--- src/rtl/uart_rx_deframer.sv ---
// uart_rx_deframer: synchronised, centre-sampling UART receiver with valid/ready output and error pulses
module uart_rx_deframer #(
  parameter int CLK_FREQ  = 100_000_000,
  parameter int BAUDRATE  = 115200,
  parameter int DATA_BITS = 8,
  parameter int STOP_BITS = 1
) (
  input  logic                 clk,
  input  logic                 reset,
  input  logic                 rx,
  input  logic                 ready,
  output logic [DATA_BITS-1:0] data,
  output logic                 valid,
  output logic                 frame_err,
  output logic                 overrun
);
  localparam int CLKS_PER_BIT = CLK_FREQ / BAUDRATE;
  localparam int HALF_BIT = CLKS_PER_BIT / 2;
  localparam int CW = $clog2(CLKS_PER_BIT);
  localparam int IW = $clog2(DATA_BITS);
  typedef enum logic [2:0] {IDLE, START, DATA, STOP, WAIT_HIGH} state_t;
  state_t state;
  logic [1:0] sync;
  logic [CW-1:0] cnt;
  logic [IW-1:0] idx;
  logic [DATA_BITS-1:0] shift;
  logic done;
  logic rx_s;
  logic bit_end;
  assign rx_s = sync[1];
  assign bit_end = cnt == CW'(CLKS_PER_BIT - 1);
  always_ff @(posedge clk) begin
    if (reset) begin
      sync <= 2'b11;
      state <= IDLE;
      cnt <= '0;
      idx <= '0;
      shift <= '0;
      done <= 1'b0;
      data <= '0;
      valid <= 1'b0;
      frame_err <= 1'b0;
      overrun <= 1'b0;
    end else begin
      sync <= {sync[0], rx};
      frame_err <= 1'b0;
      overrun <= 1'b0;
      done <= 1'b0;
      // A completing byte may load in the same cycle the old one is taken
      if (done && valid && !ready) overrun <= 1'b1;
      else if (done) begin
        data <= shift;
        valid <= 1'b1;
      end else if (valid && ready) valid <= 1'b0;
      case (state)
        IDLE: if (!rx_s) begin
          state <= START;
          cnt <= '0;
        end
        START: if (cnt == CW'(HALF_BIT - 1)) begin
          cnt <= '0;
          idx <= '0;
          state <= rx_s ? IDLE : DATA;
        end else cnt <= cnt + 1'b1;
        DATA: if (bit_end) begin
          cnt <= '0;
          shift <= {rx_s, shift[DATA_BITS-1:1]};
          idx <= (idx == IW'(DATA_BITS - 1)) ? '0 : idx + 1'b1;
          state <= (idx == IW'(DATA_BITS - 1)) ? STOP : DATA;
        end else cnt <= cnt + 1'b1;
        STOP: if (bit_end) begin
          cnt <= '0;
          if (!rx_s) begin
            frame_err <= 1'b1;
            state <= WAIT_HIGH;
          end else if (idx == IW'(STOP_BITS - 1)) begin
            done <= 1'b1;
            state <= IDLE;
          end else idx <= idx + 1'b1;
        end else cnt <= cnt + 1'b1;
        WAIT_HIGH: if (rx_s) state <= IDLE;
        default: state <= IDLE;
      endcase
    end
  end
endmodule

--- config.mk ---
export PLATFORM = ihp-sg13g2
export DESIGN_NAME = uart_rx_deframer
export DESIGN_NICKNAME = d
export VERILOG_FILES = /design/src/rtl/uart_rx_deframer.sv
export SDC_FILE = /design/constraint.sdc
export NUM_CORES = 1
export LEC_CHECK = 0
export BUFFER_PORTS_ARGS = -buffer_cell sg13g2_buf_2
export CAP_MARGIN = 10
export CORE_MARGIN = 20
export CORE_UTILIZATION = 32
export CTS_CLUSTER_DIAMETER = 40
export DETAILED_ROUTE_END_ITERATION = 10
export PLACE_DENSITY = 0.56
export SYNTH_ARGS = -nofsm -noshare
export SYNTH_HDL_FRONTEND = slang
export SYNTH_SLANG_ARGS = --single-unit
--- constraint.sdc ---
create_clock -name clk -period 2.67 [get_ports clk]
set_input_delay 0.534 -clock clk [delete_from_list [all_inputs] [get_ports clk]]
set_output_delay 0.534 -clock clk [all_outputs]
set_load 0.05 [all_outputs]
Word level (Yosys, flattened, before mapping)
Index checks and enable logic that the tools add are counted.
- bits in registers: 38
- input port bits: 4
- output and inout bits: 11
- logic and storage cells: 75
- add/sub/neg operators: 2
- equal/unequal tests: 15
- mux-type cells: 26
- bitwise operators: 4
- reductions and logical operators: 18
- operators with widths (operator ; number):
    3-bit 2-to-1 mux ; 13
    10-bit 2-to-1 mux ; 3
    10-bit case mux with 3 select lines ; 1
    3-bit case mux with 5 select lines ; 1
    2-bit != test, second input constant ; 7
    6-bit AND reduction ; 2
    10-bit by 1-bit adder with 10-bit output, second input constant ; 1
    10-bit == test, second input constant ; 1
    10-bit by 9-bit == test with 1-bit output, second input constant ; 1
    3-bit case mux with 3 select lines ; 1
    2-bit AND reduction ; 4
    3-bit by 2-bit == test with 1-bit output, second input constant ; 2
    3-bit == test, second input constant ; 2
    3-bit logical NOT ; 2
    1-bit 2-to-1 mux ; 6
    3-bit nonzero test ; 2
    1-bit inverter ; 4
    4-bit OR reduction ; 1
    3-bit by 1-bit adder with 3-bit output, second input constant ; 1
    3-bit by 1-bit == test with 1-bit output, second input constant ; 1
    1-bit logical AND ; 3
    3-bit != test, second input constant ; 1
    3-bit OR reduction ; 1
    2-bit 2-to-1 mux ; 1
    other kinds (3) ; 3

Logic depth before layout (Yosys ltp)
Gate-level depths: netlist (run 1).
- depth in word-level cells: 5
- gate-level depth with buffers: 7
- gate-level depth less buffers: 6

Worst setup path before layout (run 1)
Ideal clock, no wire load.
- path type: in2reg
- from: input port reset
- to: register idx[1]
- library setup time: 0.117 ns
- arrival: 1.037 ns
- required time: 2.553 ns
- path slack: 1.516 ns
- stages: 5
- buffers on the path: 0
- path through: inv_1 > nand3_1 > or2_1 > nor4_1 > a21o_1
- RTL lines (item ; RTL line ; source):
    start, declared ; 9 ; input logic reset,
    end signal, assigned ; 68 ; idx <= (idx == IW'(DATA_BITS - 1)) ? '0 : idx + 1'b1;
    end signal, assigned ; 79 ; end else idx <= idx + 1'b1;
    end, declared ; 25 ; logic [IW-1:0] idx;

Worst setup path after layout (run 1)
- from: register cnt[5]
- to: register shift[4]
- longest elaborated chain between the ends: 2
- RTL lines (item ; RTL line ; source):
    start, declared ; 24 ; logic [CW-1:0] cnt;
    start signal, assigned ; 64 ; end else cnt <= cnt + 1'b1;
    start signal, assigned ; 70 ; end else cnt <= cnt + 1'b1;
    start signal, assigned ; 80 ; end else cnt <= cnt + 1'b1;
    10-bit == test ; 31 ; assign bit_end = cnt == CW'(CLKS_PER_BIT - 1);
    2-bit AND reduction (no source line) ; -- ;
    end signal, assigned ; 67 ; shift <= {rx_s, shift[DATA_BITS-1:1]};
    end, declared ; 26 ; logic [DATA_BITS-1:0] shift;
Every way passes these cells.
A chain may end at the register's enable or synchronous reset.

==> results of run 1 <==
-- path summary, 6_finish.rpt --
check	to	slack (ns)
worst min-delay path	sync[1]	0.29
worst max-delay path	shift[4]	1.39
worst min register to register	sync[1]	0.29
worst max register to register	shift[4]	1.39
-- state kept, by name, summed over array words and instances, names as in the netlist, 2 cells and up --
register and flops:
idx 3, data 8, shift 8, cnt 10, sync 2, state 3
-- worst max-delay path, delay by kind of cell (launching register included) --
family             cells  cell delay (ns)
AOI/OAI and AO/OA      1             0.09
DFF                    1             0.22
and+or+nand+nor        5             0.84
-- logic make-up after synthesis --
group / synth area share (%)
buffers and inverters: 4.39
AOI/OAI and AO/OA: 11.0
xor gates and xnor gates: 3.35
and+or+nand+nor: 27.4
DFF: 53.6
other: 0.209
-- cell type report --
type / count / area (um2)
Tie cell: 38 / 276
Clock buffer: 9 / 131
Sequential cell: 38 / 1860
Fill cell: 667 / 6230
Inverter: 9 / 49.0
Multi-Input combinational cell: 155 / 1450
Clock inverter: 2 / 10.9
Timing Repair Buffer: 21 / 178
-- power by group through the flow --
stage | sequential [mW] | clock, mW | combinational [mW]
floorplan | 0.820 | 0 | 0.163
global placement | 0.829 | 0 | 0.182
detailed placement | 0.828 | 0 | 0.179
CTS | 0.818 | 0.264 | 0.180
global route | 0.821 | 0.286 | 0.203
finish | 0.819 | 0.251 | 0.180
-- cells in the final DEF, fill, tap and decap left out, types with 3 or more instances in the layout --
master    netlist  layout
xnor2_1         6       6
dfrbpq_1       38      38
buf_4           0       9
nand3_1        12      12
o21ai_1         4       4
nor3_1          5       5
and2_1          8       8
a21oi_1        28      28
buf_1           4       7
nor4_1          3       3
tiehi           1      38
nand2_1        45      45
nor2_1          9       9
nand2b_1        7       7
or2_1           3       3
buf_2           3      14
inv_1           9      11
-- stage by stage --
stage / utilization, % / setup WS, ns / cells / hold WS, ns / cell area [um2]
5_1_grt: 38.8 / 1.24 / 272 / 0.316 / 3960
4_1_cts: 38.8 / 1.37 / 272 / 0.296 / 3960
3_5_place_dp: 37.4 / 1.36 / 261 / 0.271 / 3810
2_1_floorplan: - / 1.52 / 249 / 0.266 / 3740
3_3_place_gp: 37.4 / 1.37 / 261 / 0.280 / 3810
6_report: 38.8 / 1.39 / 272 / 0.293 / 3960
-- routing by layer --
metal   vias to the layer above  GRT usage, %
Metal1                      827             -
Metal2                      641          8.75
Metal3                        8          6.21
Metal4                        0             0
Metal5                        -             0
==> qor.txt, run 1 <==
Status = completed
Routed Metal3 length = 2320 um
Die H = 144 um
Synth top area share = 53.6%
Worst vdd ir = 0.00178 V
Vias in the first global route = 1524
First-pass GRT wire length = 8660 um
Row cnt = 26
Ant diodes = 0
CP arrival = 1.37 ns
Routability cong. = 0.487
CP max FO = 8
Crit-path max cell delay = 0.26 ns
Area growth syn-to-layout = 14.0%
PwrDens = 316 mW/mm2
1st-iter DRT viols = 51
Metal4 wire length = 34 um
TritonCTS clock tree = done
Wl on Metal2 = 2780 um
Die Area = 0.0208 mm2
Cts-stage hold buffer count = 0
Post-cts gate resize count = 0
Most common cell in the synthesized netlist = nand2_1
Net Sw Power = 254 uW
Clk sinks = 38
Hold path cells = 1
Iteration count of the initial detailed-routing pass = 4
Tap cells = 0
Leading area contributor after synthesis = dfrbpq_1
Via Count = 1476
Worst min-delay path category = reg -> reg
Power Internal = 996 uW
Slew @ Worst Pin = 0.284 ns
Drt via density = 5.43
Initial antenna violation count = 0
Post-Syn Instances = 212
Fmax = 0.784 GHz
Post-DRT Antenna Nets = 0
CP required = 2.76 ns
Headroom to the max-slew limit = 88.7%
Max-fanout violation count = 0
Largest net degree at the start of global routing = 9
Setup violations, final = 0
Num CTS Buffers = 9
Slew Limit Fails = 0
CP Launch Point = cnt[5]
Clk pwr share = 20.1%
Post-synthesis sequential area ratio = 53.6%
Max-cap viol count = 0
Distinct cells, synth = 33
Hold Path Origin = sync[0]
IO Count = 15
Slowest-stage cell, CP = nor3_2
Routed WL = 5130 um
Core area = 0.0102 mm2
Synth area leaders = dfrbpq_1 (54%), nand2_1 (9.4%), a21oi_1 (7.3%)
Synth warn = 1
Setup Skew = 0.00275 ns
Max Root-Sink Buffers = 2
#FFs+latches synth = 38
GRT Residual Overflow = 0
Period minus WS final = 1.28 ns
Starting Density = 34.1%
Crit path capture type = flop
Worst-path cell chain = and2_2 -> and4_1 -> nand2_2 -> nor3_2 -> nand2_1 -> a21oi_1
Total GRT Usage = 3.67%
Setup TNS = 0 ns
Reg power frac = 65.5%
Total power draw = 1.25 mW
Clock-pin transition on the worst setup and hold timing paths = 0.04 ns
Syn avg cell area = 16.4 um2
Fin. Hold Viols = 0
Post-synthesis cell area = 0.00347 mm2
Comb pwr share = 14.4%
Worst Reg2Reg Path Length in Cells = 6
Drc violations = 0
Sw frac = 20.3%
Port bufs = 14
Post-synth top flop = dfrbpq_1
Final Cycle Share = 47.8%
DR WL/cell = 18.9 um
RSZ-0062 raised after global routing = false
H-tree lvl count = 3
Setup CP Type = reg -> reg
CP Launch Type = flop
Nets@finish = 276
Top Metal Used = Metal4
Die X = 144 um
Root buf cell = buf_4
Dpl hpwl = 3850 um
FF-to-FF Start = cnt[5]
Worst-Skew Late Latency = 0.22 ns
Post CTS Setup Buffer Count = 0
Synth cell count leaders = nand2_1 (45), dfrbpq_1 (38), a21oi_1 (28)
Share of post-route cells with drive strength above 1 = 11.8%
Leakage power = 397 nW
Note: power is estimated with default switching activity, not from simulation.
==> inputs of run 2 (changes only) <==
ABC_AREA = 1   (was default)
PLACE_DENSITY = 0.55   (was 0.56)
clock period = 1.3 ns   (was 2.67 ns; I/O delays follow)
==> run 2 against run 1 <==
Net effect: critical path depth grew 1; clock power grew 110%; first-iteration DRC count is the same; final cell count grew 16%; non-clock buffer count grew 5; clock-buffer cell count is the same; cell area grew 5.5%; sequential share of layout area shrank 2.4 points; worst setup slack lost 1.2 ns; total power grew 120%; routed wire length grew 7.6%; critical endpoint is now shift[1]; largest cell class unchanged; largest power group unchanged.
==> qor.txt, run 2 <==
Status = completed
Share of post-route cells with drive strength above 1 = 14.0%
CP required = 1.40 ns
Tap cells = 0
Max-cap viol count = 0
Vias in the first global route = 1671
Starting Density = 33.4%
Routed Metal3 length = 2540 um
Total power draw = 2.73 mW
Cts-stage hold buffer count = 0
Initial antenna violation count = 0
Port bufs = 14
Worst vdd ir = 0.00318 V
Distinct cells, synth = 25
Core area = 0.0108 mm2
Post-DRT Antenna Nets = 0
Commonest non-fill, non-tap cell in the layout = nand2_1
Post-Syn Instances = 247
Setup CP Type = reg -> reg
Most frequent cells in the layout = nand2_1 (40), tiehi (38), dfrbpq_1 (37)
Nets@finish = 319
Largest net degree at the start of global routing = 9
Root buf cell = buf_4
Slew Limit Fails = 0
Setup Skew = 0.00542 ns
Metal4 wire length = 69 um
Clock-pin transition on the worst setup and hold timing paths = 0.04 ns
Synth area leaders = dfrbpq_1 (52%), nand2_1 (8.1%), o21ai_1 (6.3%)
Worst min-delay path category = in -> reg
Largest Register = cnt
PwrDens = 656 mW/mm2
Slew @ Worst Pin = 0.295 ns
Area growth syn-to-layout = 16.0%
CP max FO = 7
DR WL/cell = 17.5 um
Synth top area share = 51.8%
Ant diodes = 0
Max Root-Sink Buffers = 2
Most common cell in the synthesized netlist = nand2_1
1st-iter DRT viols = 51
Drt via density = 5.21
Dpl hpwl = 4230 um
H-tree lvl count = 3
Die X = 146 um
Period minus WS final = 1.16 ns
Setup violations, final = 0
RSZ-0062 raised after global routing = false
Via Count = 1641
Area after DPL = 0.00403 mm2
Die H = 146 um
Iteration count of the initial detailed-routing pass = 4
Num CTS Buffers = 9
Post-synth top flop = dfrbpq_1
Max reg flops = 10
Synth cell count leaders = nand2_1 (40), dfrbpq_1 (38), inv_1 (34)
Clk sinks = 38
Routed WL = 5520 um
IO Count = 15
TritonCTS clock tree = done
First-pass GRT wire length = 9420 um
Max-fanout violation count = 0
Fmax = 0.865 GHz
Die Area = 0.0213 mm2
Post-route cell area = 0.00417 mm2
Row cnt = 27
Post-synthesis sequential area ratio = 51.8%
Final Cycle Share = 88.9%
Leakage power = 420 nW
CP Launch Type = flop
Wl on Metal2 = 2920 um
CP arrival = 1.25 ns
Post-synthesis cell area = 0.00360 mm2
#FFs+latches synth = 38
Syn avg cell area = 14.6 um2
Synth warn = 1
Reg2reg setup slack = 0.14 ns
Drc violations = 0
Leading area contributor after synthesis = dfrbpq_1
GRT Residual Overflow = 0
Fin. Hold Viols = 0
Routability cong. = 0.475
Worst-Skew Late Latency = 0.22 ns
Headroom to the max-slew limit = 88.2%
Setup TNS = 0 ns
Biggest regs = cnt x10, data x8, shift x8
Total GRT Usage = 3.86%
Crit path capture type = flop
## run 2: cell count changes in the layout (fill, tap and decap cells not counted), sizes merged, moves of 3 or more
cell	before	now
inv	11	38
nor2	10	32
o21ai	4	25
and2	10	0
a21oi	30	23
nor3	7	14
buf	30	35
xnor2	6	2
or2	3	0
## run 2: cell type report
class / instances / area [um2]
tie cells: 38 / 276
flip-flops and latches: 38 / 1860
clock buffers: 9 / 131
repair buffers: 26 / 216
clock inverters: 2 / 10.9
fillers: 714 / 6610
multi-input cells: 166 / 1480
inverters: 36 / 200
## run 2: timing repair
action                     4_1_cts  5_1_grt
setup endpoints to repair        0        6
gates resized for setup          0        2
setup buffers                    0        0
## run 2: path summary, 6_finish.rpt
path | startpoint | depth (start not counted) | end
min reg2reg | sync[0] | 1 | sync[1]
max | state[2] | 7 | shift[1]
max reg2reg | state[2] | 7 | shift[1]
min | rx | 2 | sync[0]
## run 2: logic make-up after synthesis
family                 after synthesis  share of synthesized area, %
AO/OA/AOI/OAI                       48                          12.3
AND/OR/NAND/NOR                    116                          28.0
flip-flops                          38                          51.8
buffers and inverters               42                          7.01
XOR/XNOR                             2                         0.807
other                                1                         0.202
## run 2: through the flow
stage | cells | hold WS (ns) | setup WS [ns] | util (%)
floorplan | 284 | 0.253 | 0.316 | -
global placement | 304 | 0.258 | 0.119 | 37.4
detailed placement | 304 | 0.255 | 0.153 | 37.4
CTS | 315 | 0.179 | 0.131 | 38.7
global route | 315 | 0.174 | 0.00285 | 38.7
finish | 315 | 0.187 | 0.144 | 38.7
## run 2: power by group
group          internal (mW)  switching [mW]
Combinational          0.172           0.313
Sequential              1.67          0.0549
Clock                  0.258           0.269
## run 2: critical path: stages, from the launching register on
cell and delay [ns]:
dfrbpq_1 0.24, inv_1 0.07, nand2_1 0.08, nor2_1 0.13, nand3_1 0.18, buf_1 0.17
o21ai_1 0.10, a21oi_1 0.05
## run 2: layer usage
metal	vias to the layer above	track usage [%]	part of all wire, %
Metal1	922	-	-
Metal2	702	9.61	53
Metal3	17	6.25	46
Metal4	0	0	1.2
Metal5	-	0	0
